File: src/rtl/imem_fetch_ctrl.sv
// imem_fetch_ctrl: single-outstanding instruction fetch FSM (IDLE/REQ/WAIT/HOLD/HALT).
// Define FETCH_PERF_CNT_EN to add saturating fetch_count/stall_count outputs.
module imem_fetch_ctrl #(
  parameter logic [63:0] RESET_PC   = 64'h0,
  parameter logic [63:0] ADDR_LIMIT = 64'h1000
) (
  input  logic        clk,
  input  logic        rst_n,
  output logic        imem_req_valid,
  input  logic        imem_req_ready,
  output logic [63:0] imem_addr,
  input  logic        imem_rsp_valid,
  input  logic [31:0] imem_rsp_data,
  input  logic        imem_rsp_err,
  input  logic        stall,
  input  logic        branch_taken,
  input  logic [63:0] branch_target,
  output logic [63:0] PC,
  output logic [31:0] instr,
  output logic        instr_out_valid,
  output logic        imem_error,
  output logic        halted
`ifdef FETCH_PERF_CNT_EN
  ,
  output logic [31:0] fetch_count,
  output logic [31:0] stall_count
`endif
);
  typedef enum logic [2:0] {IDLE, REQ, WAIT, HOLD, HALT} state_t;
  localparam logic [31:0] NOP = 32'h00000013;
  state_t      state_q, state_d;
  logic [63:0] pc_q, pc_d;
  logic [31:0] instr_q, instr_d;
  logic        addr_ok, accept;
  assign addr_ok = pc_q[1:0] == 2'b00 && pc_q < ADDR_LIMIT;
  assign accept  = state_q == HOLD && !stall;
  always_comb begin
    state_d = state_q;
    pc_d    = pc_q;
    instr_d = instr_q;
    case (state_q)
      IDLE: state_d = REQ;
      REQ:  state_d = !addr_ok ? HALT : imem_req_ready ? WAIT : REQ;
      WAIT: if (imem_rsp_valid) begin
        state_d = imem_rsp_err ? HALT : HOLD;
        instr_d = imem_rsp_err ? instr_q : imem_rsp_data;
      end
      HOLD: if (accept) begin
        state_d = REQ;
        pc_d    = branch_taken ? branch_target : pc_q + 64'd4;
      end
      // HALT and unused encodings stay halted until reset
      default: state_d = HALT;
    endcase
  end
  always_ff @(posedge clk or negedge rst_n) begin
    if (!rst_n) begin
      state_q <= IDLE;
      pc_q    <= RESET_PC;
      instr_q <= NOP;
    end else begin
      state_q <= state_d;
      pc_q    <= pc_d;
      instr_q <= instr_d;
    end
  end
  assign imem_req_valid  = state_q == REQ && addr_ok;
  assign imem_addr       = pc_q;
  assign PC              = pc_q;
  assign instr           = instr_q;
  assign instr_out_valid = state_q == HOLD;
  assign imem_error      = state_q == HALT;
  assign halted          = state_q == HALT;
`ifdef FETCH_PERF_CNT_EN
  logic [31:0] fetch_count_q, fetch_count_d, stall_count_q, stall_count_d;
  always_comb begin
    fetch_count_d = (accept && fetch_count_q != '1) ? fetch_count_q + 32'd1 : fetch_count_q;
    stall_count_d = (state_q == HOLD && stall && stall_count_q != '1) ? stall_count_q + 32'd1 : stall_count_q;
  end
  always_ff @(posedge clk or negedge rst_n) begin
    if (!rst_n) begin
      fetch_count_q <= '0;
      stall_count_q <= '0;
    end else begin
      fetch_count_q <= fetch_count_d;
      stall_count_q <= stall_count_d;
    end
  end
  assign fetch_count = fetch_count_q;
  assign stall_count = stall_count_q;
`endif
endmodule

File: config.mk
export PLATFORM = ihp-sg13g2
export DESIGN_NAME = imem_fetch_ctrl
export DESIGN_NICKNAME = d
export VERILOG_FILES = /design/src/rtl/imem_fetch_ctrl.sv
export SDC_FILE = /design/constraint.sdc
export NUM_CORES = 1
export LEC_CHECK = 0
export ABC_AREA = 1
export ABC_CLOCK_PERIOD_IN_PS = 2100
export BUFFER_PORTS_ARGS = -buffer_cell sg13g2_buf_4
export CORE_MARGIN = 20
export CORE_UTILIZATION = 45
export CTS_CLUSTER_SIZE = 8
export DETAILED_ROUTE_END_ITERATION = 16
export GPL_TIMING_DRIVEN = 0
export PLACE_DENSITY_LB_ADDON = 0.15
export SLEW_MARGIN = 10
export SYNTH_ARGS = -nofsm -noshare
export SYNTH_HDL_FRONTEND = slang
export SYNTH_SLANG_ARGS = --single-unit
File: constraint.sdc
create_clock -name clk -period 2.1 [get_ports clk]
set_input_delay 0.315 -clock clk [delete_from_list [all_inputs] [get_ports clk]]
set_output_delay 0.315 -clock clk [all_outputs]
set_load 0.02 [all_outputs]
After elaboration in Yosys (flattened, before gate mapping)
Index checks and enable logic that the tools add are counted.

Bits in latches: 0. Memory bits (writable): 0. Output and inout port bits: 164. Memory bits (read-only): 0. Bits in registers: 99. Memories kept: 0.

Bitwise gates (word level): 1. Divide/modulo/power cells: 0. Multiply operators: 0. Magnitude comparators: 1. Equality and inequality tests: 6. Reductions and logical operators: 9. Add/subtract/negate cells: 1. Shift-type cells: 0. Multiplexer cells: 7.

Operators with widths (count): adder 64 x 3 -> 64 bit, second input constant (1); less-than comparator 64 x 13 -> 1 bit, second input constant (1); two-way mux 64 bit (1); two-way mux 3 bit (4); case mux 3 bit (4 select lines) (1); equality test 3 x 2 -> 1 bit, second input constant (2); AND reduction 2 bit (2); equality test 3 x 1 -> 1 bit, second input constant (1); equality test 3 bit, second input constant (1); logical AND 1 bit (3); logical NOT 3 bit (1); AND reduction 3 bit (1); logical NOT 2 bit (1); two-way mux 2 bit (1); != test 2 x 1 -> 1 bit, second input constant (1); != test 2 bit, second input constant (1); logical NOT 1 bit (1); inverter 1 bit (1).

Logic depth before layout (Yosys ltp)
Gate-level depths: netlist (run 1).

Depth after elaboration: 4. Mapped depth: 19. Mapped depth without buffers: 17.

Worst setup path after synthesis (run 1)
No wires, ideal clock.

Path kind: register to register. Start: register pc_q[3] (netlist: PC[3]). End: register pc_q[58] (netlist: PC[58]). Path slack: -0.233 ns. Required time: 1.978 ns. Arrival time: 2.212 ns. Stages on the path, launching flop included: 19. Cells stage by stage: dfrbpq_1 nand2_2 nor3_2 nand4_1 nor3_2 nand4_1 buf_4 nor3_2 nand4_1 buf_4 nor3_2 nand4_1 nor3_2 nand4_1 buf_4 nor3_2 a21oi_1 o21ai_1 nand2_1.

Word-level cells in the longest chain between the ends: 2.

Ends and longest elaborated chain: start, declared (line 32) `logic [63:0] pc_q, pc_d;`; start signal, assigned (line 63) `pc_q <= pc_d;`; adder 64 x 3 -> 64 bit (line 50) `pc_d = branch_taken ? branch_target : pc_q + 64'd4;`; two-way mux 64 bit (line 50).

No other way between the ends. A chain may end at the register's enable or synchronous reset.

Final worst setup path (run 1)
Start: register pc_q[2] (netlist: PC[2]). End: register pc_q[10] (netlist: PC[10]).

The elaborated chain is that of the path after synthesis.

==> results of run 1 <==
final cells by class:
class	count	share of cell area
multi-input combinational	443	0.272
buffer	97	0.0499
timing repair buffer	377	0.293
inverter	98	0.0344
sequential	99	0.300
clock inverter	13	0.00437
clock buffer	17	0.0463
flip-flops by register name (all words and copies together) (netlist names):
| signal | cells |
|---|---|
| instr | 32 |
| PC | 64 |
| state_q | 3 |
worst max-delay path, delay by kind of cell, from the launching register on:
family	cells	cell delay (ns)
buf+inv	25	1.76
flops	1	0.19
simple gates	7	0.52
power by group through the flow:
stage	logic [mW]	clock network (mW)	registers [mW]
after floorplan	0.127	0	2.69
after global placement	0.425	0	2.67
after detailed placement	0.440	0	2.67
after CTS	0.446	1.77	2.65
after global routing	0.478	1.84	2.66
final	0.448	1.74	2.65
synthesized netlist by cell type (all sizes together):
cell type | n | area share
a21oi | 15 | 0.013
a22oi | 59 | 0.061
and2 | 5 | 0.0044
and4 | 1 | 0.0014
buf | 97 | 0.078
dfrbpq | 99 | 0.47
inv | 98 | 0.052
mux2 | 29 | 0.051
nand2 | 123 | 0.086
nand2b | 8 | 0.0070
nand3 | 49 | 0.043
nand4 | 23 | 0.024
nor2 | 45 | 0.032
nor2b | 1 | 0.00087
nor3 | 33 | 0.034
nor4 | 7 | 0.0073
o21ai | 44 | 0.038
xnor2 | 1 | 0.0014
path summary, 6_finish.rpt:
| kind | start | endpoint | slack [ns] |
|---|---|---|---|
| min in group asynchronous | rst_n | PC[52] | 0.37 |
| max | PC[2] | PC[10] | -0.50 |
| min reg2reg | instr[0] | instr[0] | 0.29 |
| max reg2reg | PC[2] | PC[10] | -0.50 |
| min | imem_rsp_data[0] | instr[0] | 0.18 |
| max in group asynchronous | rst_n | PC[27] | 1.17 |
what timing repair did:
item	4_1_cts	5_1_grt
gates cloned	0	0
hold buffers	0	0
endpoints found under the setup margin	32	53
pin swaps	15	28
endpoints found under the hold margin	0	0
setup buffers	53	26
resized for setup	27	29
layer usage:
layer	vias to the layer above	part of all wire
Metal5	-	0.00024
Metal4	4	0.063
Metal3	296	0.45
Metal2	2917	0.49
Metal1	3306	-
logic make-up after synthesis:
| family | Yosys count |
|---|---|
| XOR/XNOR | 1 |
| AND/OR/NAND/NOR | 295 |
| flip-flops | 99 |
| buffers and inverters | 195 |
| AO/OA/AOI/OAI | 118 |
| multiplexers | 29 |
through the flow:
| step | area, µm² | setup slack (ns) | utilization |
|---|---|---|---|
| 2_1_floorplan | 10400 | -0.207 | - |
| 3_3_place_gp | 14300 | -0.642 | 0.639 |
| 3_5_place_dp | 14600 | -0.659 | 0.652 |
| 4_1_cts | 15900 | -0.347 | 0.712 |
| 5_1_grt | 16200 | -0.654 | 0.724 |
| 6_report | 16200 | -0.503 | 0.724 |
==> flow_metrics.tcl, run 1 <==
set metrics [dict create \
    worstMarginPinSlew_ns 0.302 \
    setup_repair_after_global_routing_missed_its_margin "true" \
    fmax_mhz 384 \
    metal3_wirelength_from_detailed_routing_um 14900 \
    wl_um 33100 \
    crit_type "reg2reg" \
    cpMostUsedCell "sg13g2_buf_1" \
    synth_xor_area_frac 0.00139 \
    initial_utilization 0.466 \
    drtPass1Iterations 5 \
    worst_hold_slack_ns 0.177 \
    metal2_usage 0.286 \
    cts_tree "built" \
    final-max-slew-violation-count 0 \
    crit_path_capture_type "flop" \
    timing.critical_path.slowest_stage_cell "sg13g2_dfrbpq_2" \
    use_metal3 0.185 \
    instance_count_of_the_mapped_netlist 737 \
    share_seq_of_total_power 0.548 \
    routabilityCongestion 0.570 \
    n_tap_cell 0 \
    grt_pass1_wl_um 47600 \
    finalWorstSetupSlack_ns -0.503 \
    synth.avg_cell_area_um2 14.1 \
    design.final.nets 1236 \
    cellInternalPower_mw 4.00 \
    max_stage_delay_on_crit_path_ns 0.19 \
    hold_viol 0 \
    maxSlewHeadroom 0.880 \
    worst_ir_drop_vdd_mv 9.47 \
    finalPower_mw 4.84 \
    post_synth_mux_area_share 0.0505 \
    clock-sinks 99 \
    detail_route.iter0.violations 350 \
    worst_r2r_path_depth 32 \
    number_of_max_fanout_violations_in_the_final_report 1 \
    seq_area_um2 4860 \
    grt_max_degree 17 \
    route.antenna.remaining_nets 0 \
    pin_count 267 \
    cellLeakagePower_nw 521 \
    critPathMaxFanout 3 \
    antenna_cells 0 \
    cts.reportedPaths.clkPinSlew_ns 0.03 \
    yosys_warnings 1 \
    final-setup-viol-count 30 \
    fp.dieH_um 192 \
    fraction_of_final_layout_cells_sized_beyond_drive_strength_1 0.320 \
    timing.max_cap.violations 0 \
    wire_length_on_metal4_um 2080 \
    most_common_cell_after_layout_fill_and_taps_aside "sg13g2_buf_4" \
    most-common-layout-cells "sg13g2_buf_4 (272), sg13g2_buf_1 (186), sg13g2_nand2_1 (115), sg13g2_inv_1 (100), sg13g2_dfrbpq_1 (95)" \
    initial_antenna_violation_count 0 \
    drc_errors 0 \
    dominant_combinational_cell_family_by_area_after_synthesis "simple AND/OR/NAND/NOR gates" \
    n_fill_cell 1076 \
    period_needed_ns 2.60 \
    switching_share 0.173 \
    insertion_delay_ns 0.29 \
    area_delta_synth_final_pct 55.4 \
    post_synth_instance_area_um2 10400 \
    worst_hold_path.num_cells 2 \
    core_um2 22400 \
    critical_path.startpoint_type "flop" \
    clock_tree.buffer_depth 2 \
    global_route.usage.metal4 0.00658 \
    post-dp-hpwl_um 26300 \
    timing.critical_path.arrival_ns 2.78 \
    result_of_the_run "finished, violations left" \
    vias_in_the_first_global_route 6268 \
    std_cell_rows 39 \
    p_per_area_nw_per_um2 299 \
    ys_seq_area_frac 0.466 \
    die_area_um2 36900 \
    violations "fanout limit, setup timing" \
    multi_input_comb_area_um2 4400 \
    netSwitchingPower_mw 0.840 \
    detail_route.wl_per_cell_um 28.9 \
    synth.distinct_cells 25 \
    compound_cell_area_share_of_the_yosys_netlist 0.113 \
    timing.critical_path.required_ns 2.28 \
    wl_metal2_um 16100 \
    cts_inserted_buffers 17 \
    combPwrFrac 0.092 \
    track_usage 0.116 \
    clk_root_buffer_cell "sg13g2_buf_8" \
    min_path_type "in2reg" \
    fp.dieW_um 192 \
    non_filler_instance_count_after_layout 1144 \
    synth_nets 840 \
    numPlacedInstances 1043 \
    gr-total-overflow 0 \
    synth-simple-area-share 0.240 \
    via_per_inst 5.70 \
    tns_ns -9.48 \
    timing.final.crit_share 1.24 \
    port-buffer-count 266 \
    p_clk_frac 0.360 \
    synth-seq-cells 99 \
    finalClockSkew_ns 0.00586 \
    top_usage_layer "Metal2" \
    htree_num_levels 4 \
    vias 6523 \
]
Power figures use the tool's default switching activity.
==> inputs of run 2 (changes only) <==
--- a/config.mk
+++ b/config.mk
@@ -5,14 +5,12 @@
 export SDC_FILE = /design/constraint.sdc
 export NUM_CORES = 1
 export LEC_CHECK = 0
-export ABC_AREA = 1
 export ABC_CLOCK_PERIOD_IN_PS = 2100
 export BUFFER_PORTS_ARGS = -buffer_cell sg13g2_buf_4
 export CORE_MARGIN = 20
-export CORE_UTILIZATION = 45
+export CORE_UTILIZATION = 46
 export CTS_CLUSTER_SIZE = 8
 export DETAILED_ROUTE_END_ITERATION = 16
-export GPL_TIMING_DRIVEN = 0
 export PLACE_DENSITY_LB_ADDON = 0.15
 export SLEW_MARGIN = 10
 export SYNTH_ARGS = -nofsm -noshare
==> flow_metrics.tcl, run 2 <==
set metrics [dict create \
    layout.core_utilization 0.662 \
    design.final.nets 1102 \
    synthFlopType "sg13g2_dfrbpq_1" \
    critPathMaxFanout 8 \
    violations "fanout limit" \
    initial_antenna_violation_count 0 \
    synth.distinct_cells 31 \
    antenna_cells 0 \
    worst_ir_drop_vdd_mv 11.6 \
    insertion_delay_ns 0.31 \
    clk_root_buffer_cell "sg13g2_buf_8" \
    final-setup-viol-count 0 \
    grt_max_degree 17 \
    wire_length_on_metal4_um 1470 \
    finalClockSkew_ns 0.0111 \
    tns_ns 0 \
    timing.max_cap.violations 0 \
    period_needed_ns 1.91 \
    timing.critical_path.arrival_ns 2.09 \
    crit_type "reg2reg" \
    final-max-slew-violation-count 0 \
    cts_tree "built" \
    htree_num_levels 4 \
    yosys_warnings 1 \
    via_per_inst 6.42 \
    clock_tree.buffer_depth 2 \
    wl_metal2_um 16600 \
    cpMostUsedCell "sg13g2_nor4_1" \
    clock-sinks 99 \
    most_common_cell_after_layout_fill_and_taps_aside "sg13g2_buf_4" \
    worst_hold_slack_ns 0.173 \
    number_of_max_fanout_violations_in_the_final_report 1 \
    synth_nets 849 \
    post_synth_main_area_contributors "sg13g2_dfrbpq_1 (44%), sg13g2_buf_1 (7.0%), sg13g2_o21ai_1 (6.8%)" \
    drc_errors 0 \
    vias_in_the_first_global_route 6522 \
    non_filler_instance_count_after_layout 1010 \
    fp.dieH_um 195 \
    timing.critical_path.required_ns 2.28 \
    core_um2 23400 \
    cp.buffers_inverters 0 \
    critical_path.startpoint_type "flop" \
    yosysMostFrequentCell "sg13g2_buf_1" \
    timing.critical_path.slowest_stage_cell "sg13g2_nor4_1" \
    post_synth_instance_area_um2 11100 \
    routabilityCongestion 0.643 \
    ys_seq_area_frac 0.439 \
    metal2_usage 0.283 \
    netlist_top_cells_count "sg13g2_buf_1 (106), sg13g2_dfrbpq_1 (99), sg13g2_o21ai_1 (83)" \
    die_area_um2 38000 \
    cts_inserted_buffers 17 \
    cts.reportedPaths.clkPinSlew_ns 0.03 \
    port-buffer-count 266 \
    postCtsSetupRepairBufs 0 \
    n_tap_cell 0 \
    numPlacedInstances 980 \
    synth-seq-cells 99 \
    crit_path_capture_type "flop" \
    timing.final.crit_share 0.909 \
    post-synth-top-area-fraction 0.439 \
    wl_um 33500 \
    global_route.usage.metal4 0.00615 \
    use_metal3 0.184 \
    fraction_of_final_layout_cells_sized_beyond_drive_strength_1 0.293 \
    metal3_wirelength_from_detailed_routing_um 15400 \
    pin_count 267 \
    cp_cell_sequence "and3_1 > nand3_1 > nor4_1 > nand2_2 > nor4_1 > or3_1" \
    std_cell_rows 40 \
    hold_viol 0 \
    maxSlewHeadroom 0.796 \
    most-common-layout-cells "sg13g2_buf_4 (267), sg13g2_dfrbpq_1 (99), sg13g2_buf_1 (86), sg13g2_o21ai_1 (83)" \
    result_of_the_run "finished, violations left" \
    max_stage_delay_on_crit_path_ns 0.51 \
    largest_reg_flops 64 \
    grt_pass1_wl_um 50000 \
    worstMarginPinSlew_ns 0.510 \
    p_per_area_nw_per_um2 309 \
    area_delta_synth_final_pct 39.8 \
    initial_utilization 0.473 \
    vias 6485 \
    top_usage_layer "Metal2" \
    hold_buffers 0 \
    cellLeakagePower_nw 619 \
    drtPass1Iterations 5 \
    detail_route.wl_per_cell_um 33.2 \
    finalPower_mw 4.78 \
    fp.dieW_um 195 \
    synth.avg_cell_area_um2 14.8 \
    post-dp-hpwl_um 27500 \
    setup_repair_after_global_routing_missed_its_margin "false" \
    yosys.area.top_type "sg13g2_dfrbpq_1" \
    gr-total-overflow 0 \
    cell_family_with_the_largest_share_of_critical_path_delay "simple AND/OR/NAND/NOR gates" \
    min_path_type "in2reg" \
    detail_route.iter0.violations 437 \
    fmax_mhz 524 \
    instance_count_of_the_mapped_netlist 746 \
    track_usage 0.115 \
    route.antenna.remaining_nets 0 \
]
[run 2: cell types whose count changed after synthesis, moves of 14 or more]
| cell | change |
|---|---|
| sg13g2_a21oi_1 | +26 |
| sg13g2_a22oi_1 | -33 |
| sg13g2_and2_1 | +14 |
| sg13g2_buf_1 | +19 |
| sg13g2_inv_1 | -56 |
| sg13g2_nand2_1 | -68 |
| sg13g2_nand3_1 | -19 |
| sg13g2_nand3b_1 | +14 |
| sg13g2_nor2_1 | -15 |
| sg13g2_nor4_1 | +18 |
| sg13g2_o21ai_1 | +39 |
[run 2: cell type report]
| type | count | area [µm²] |
|---|---|---|
| inverters | 40 | 218 |
| fillers | 1162 | 7910 |
| clock inverters | 13 | 70.8 |
| repair buffers | 357 | 4540 |
| multi-input cells | 484 | 5040 |
| flip-flops and latches | 99 | 4850 |
| clock buffers | 17 | 749 |
[run 2: path summary, 6_finish.rpt]
kind	start	end	slack, ns	cells past startpoint
worst max register to register	PC[12]	PC[39]	0.19	6
worst max-delay path	PC[12]	PC[39]	0.19	6
max in group asynchronous	rst_n	instr[26]	1.18	4
worst min-delay path	imem_rsp_data[1]	instr[1]	0.17	2
min in group asynchronous	rst_n	PC[63]	0.38	2
worst min register to register	instr[1]	instr[1]	0.29	2
[run 2: per-layer routing]
| layer | up-vias | share of wire |
|---|---|---|
| Metal1 | 3182 | - |
| Metal5 | - | 0.0017 |
| Metal4 | 8 | 0.044 |
| Metal2 | 3053 | 0.49 |
| Metal3 | 242 | 0.46 |
[run 2: through the flow]
| step | area [µm²] | worst slack (ns) |
|---|---|---|
| after floorplan | 11100 | 0.456 |
| after CTS | 15400 | 0.0785 |
| after global routing | 15500 | 0.0140 |
| after detailed placement | 14600 | 0.276 |
| after global placement | 14600 | 0.302 |
| final | 15500 | 0.191 |
[run 2: power breakdown]
part | switching (mW) | internal (mW)
Sequential | 0.0473 | 2.54
Clock | 0.607 | 1.16
Combinational | 0.199 | 0.221
[run 2: logic make-up (layout without fill, tap and decap cells)]
logic type,count (synthesis),after routing,share of synthesized area
buf+inv,163,427,0.108
simple gates,283,283,0.250
mux,34,34,0.0558
flops,99,99,0.439
compound gates,167,167,0.148
[run 2: repair_timing]
item | CTS | global route
resized for setup | 0 | 2
hold endpoints to repair | 0 | 0
setup endpoints to repair | 0 | 1
[run 2: worst register-to-register path, delay by kind of cell (launching register included)]
kind / cells / stage delay, ns
flip-flops: 1 / 0.27
AND/OR/NAND/NOR: 6 / 1.51
==> inputs of run 3 (changes only) <==
--- a/config.mk
+++ b/config.mk
@@ -6,11 +6,14 @@
 export NUM_CORES = 1
 export LEC_CHECK = 0
 export ABC_CLOCK_PERIOD_IN_PS = 2100
-export BUFFER_PORTS_ARGS = -buffer_cell sg13g2_buf_4
+export CELL_PAD_IN_SITES_DETAIL_PLACEMENT = 2
+export CELL_PAD_IN_SITES_GLOBAL_PLACEMENT = 2
+export CORE_ASPECT_RATIO = 2
 export CORE_MARGIN = 20
-export CORE_UTILIZATION = 46
+export CORE_UTILIZATION = 34
 export CTS_CLUSTER_SIZE = 8
 export DETAILED_ROUTE_END_ITERATION = 16
+export DONT_BUFFER_PORTS = 1
 export PLACE_DENSITY_LB_ADDON = 0.15
 export SLEW_MARGIN = 10
 export SYNTH_ARGS = -nofsm -noshare
==> flow_metrics.tcl, run 3 (synthesized netlist as in run 2, its figures left out) <==
set metrics [dict create \
    result_of_the_run "finished, violations left" \
    violations "fanout limit" \
    number_of_max_fanout_violations_in_the_final_report 1 \
    fraction_of_final_layout_cells_sized_beyond_drive_strength_1 0.0430 \
    worst_hold_path.num_cells 1 \
    hold_buffers 0 \
    die_area_um2 49400 \
    grt_max_degree 112 \
    timing.final.crit_share 0.933 \
    clock_tree.buffer_depth 2 \
    timing.hold.worst.start "imem_rsp_data[1]" \
    timing.max_cap.violations 0 \
    timing.critical_path.arrival_ns 1.65 \
    finalClockSkew_ns 0.00430 \
    area_delta_synth_final_pct 6.68 \
    final-setup-viol-count 0 \
    postCtsSetupRepairBufs 0 \
    track_usage 0.0953 \
    critPathLaunch "PC[42]" \
    most_common_cell_after_layout_fill_and_taps_aside "sg13g2_buf_1" \
    drc_errors 0 \
    regToRegEndpoint "PC[59]" \
    worstMarginPinSlew_ns 0.381 \
    clock-sinks 99 \
    min_path_type "in2reg" \
    initial_antenna_violation_count 0 \
    drtPass1Iterations 4 \
    n_tap_cell 0 \
    hold_viol 0 \
    p_per_area_nw_per_um2 386 \
    vias_in_the_first_global_route 5839 \
    fmax_mhz 510 \
    crit_type "reg2out" \
    detail_route.wl_per_cell_um 45.6 \
    setup_repair_after_global_routing_missed_its_margin "false" \
    tns_ns 0 \
    layout.core_utilization 0.372 \
    initial_utilization 0.348 \
    reg2reg_slack_ns 0.24 \
    grt_pass1_wl_um 50600 \
    route.antenna.remaining_nets 0 \
    pin_count 267 \
    worst_ir_drop_vdd_mv 8.66 \
    global_route.usage.metal4 0.00196 \
    multi_input_comb_area_um2 5050 \
    top_usage_layer "Metal2" \
    design.final.nets 859 \
    timing.rr.start "PC[43]" \
    critPathMaxFanout 4 \
    cts_tree "built" \
    insertion_delay_ns 0.30 \
    vias 5555 \
    use_metal3 0.137 \
    most-common-layout-cells "sg13g2_buf_1 (107), sg13g2_dfrbpq_1 (99), sg13g2_o21ai_1 (83), sg13g2_inv_1 (53), sg13g2_nand2_1 (53)" \
    detail_route.iter0.violations 289 \
    fp.dieH_um 295 \
    wl_um 34900 \
    crit_path_capture_type "output port" \
    htree_num_levels 4 \
    antenna_cells 0 \
    cts_inserted_buffers 17 \
    cts.reportedPaths.clkPinSlew_ns 0.03 \
    maxSlewHeadroom 0.848 \
    worstHoldEndpoint "instr[1]" \
    core_um2 31700 \
    metal2_usage 0.258 \
    fp.dieW_um 168 \
    cellLeakagePower_nw 1270 \
    seq_area_um2 4850 \
    gr-total-overflow 0 \
    final-max-slew-violation-count 0 \
    period_needed_ns 1.96 \
    via_per_inst 7.24 \
    clk_root_buffer_cell "sg13g2_buf_8" \
    worst_r2r_path_depth 7 \
    timing.critical_path.required_ns 1.78 \
    largest_reg_flops 64 \
    critical_path.startpoint_type "flop" \
    std_cell_rows 66 \
    port-buffer-count 0 \
    post-dp-hpwl_um 27800 \
    n_fill_cell 2208 \
    routabilityCongestion 0.573 \
]
==> run 3: cell count changes in the layout (fill, tap and decap cells not counted) <==
cell and change:
sg13g2_buf_8 +1, sg13g2_nor4_1 -1, sg13g2_nor4_2 +1, sg13g2_buf_4 -266, sg13g2_buf_2 +1, sg13g2_buf_1 +21
==> run 3: cell type report <==
| class | instances | share of cell area |
|---|---|---|
| Sequential cell | 99 | 0.411 |
| Clock inverter | 13 | 0.00600 |
| Clock buffer | 17 | 0.0635 |
| Inverter | 40 | 0.0185 |
| Timing Repair Buffer | 114 | 0.0729 |
| Multi-Input combinational cell | 484 | 0.428 |
==> run 3: critical path, stage by stage (launching register included) <==
cell and delay (ns):
sg13g2_dfrbpq_1 0.29, sg13g2_nor4_1 0.22, sg13g2_nand4_1 0.23, sg13g2_nor4_2 0.25
sg13g2_nand2_1 0.11, sg13g2_nor3_1 0.10, sg13g2_buf_2 0.13
==> run 3: per-stage QoR <==
| stage | power [mW] | setup WS (ns) | instances | hold slack, ns | cell area [µm²] |
|---|---|---|---|---|---|
| after floorplan | 2.76 | 0.456 | 746 | 0.263 | 11100 |
| after global placement | 2.79 | 0.265 | 737 | 0.279 | 10900 |
| after detailed placement | 2.79 | 0.250 | 737 | 0.285 | 10900 |
| after CTS | 4.59 | 0.0118 | 767 | 0.0792 | 11800 |
| after global routing | 4.68 | 0.000861 | 767 | 0.0755 | 11800 |
| final | 4.55 | 0.140 | 767 | 0.100 | 11800 |
==> run 3: report_power, final <==
part | switching (mW) | internal (mW) | total, mW
clock network | 0.625 | 1.16 | 1.79
logic | 0.136 | 0.0561 | 0.192
registers | 0.0349 | 2.54 | 2.58
total | 0.796 | 3.76 | 4.55
==> run 3: worst max path at each step <==
stage	cells past startpoint	slack [ns]	endpoint
after floorplan	10	0.46	PC[46]
after global placement	6	0.27	imem_req_valid
after detailed placement	6	0.25	PC[61]
after CTS	6	0.01	imem_req_valid
after global routing	6	0.0009	imem_req_valid
final	6	0.14	imem_req_valid
==> run 3: metal layers <==
metal	routed length, µm	vias to the layer above
Metal1	-	2702
Metal2	18500	2719
Metal3	15100	134
Metal4	1340	0
Metal5	0	-
==> run 3: what timing repair did <==
action / 4_1_cts / 5_1_grt
gates resized for setup: 1 / 2
endpoints found under the setup margin: 1 / 1
pin swaps: 0 / 2
gates cloned: 0 / 0
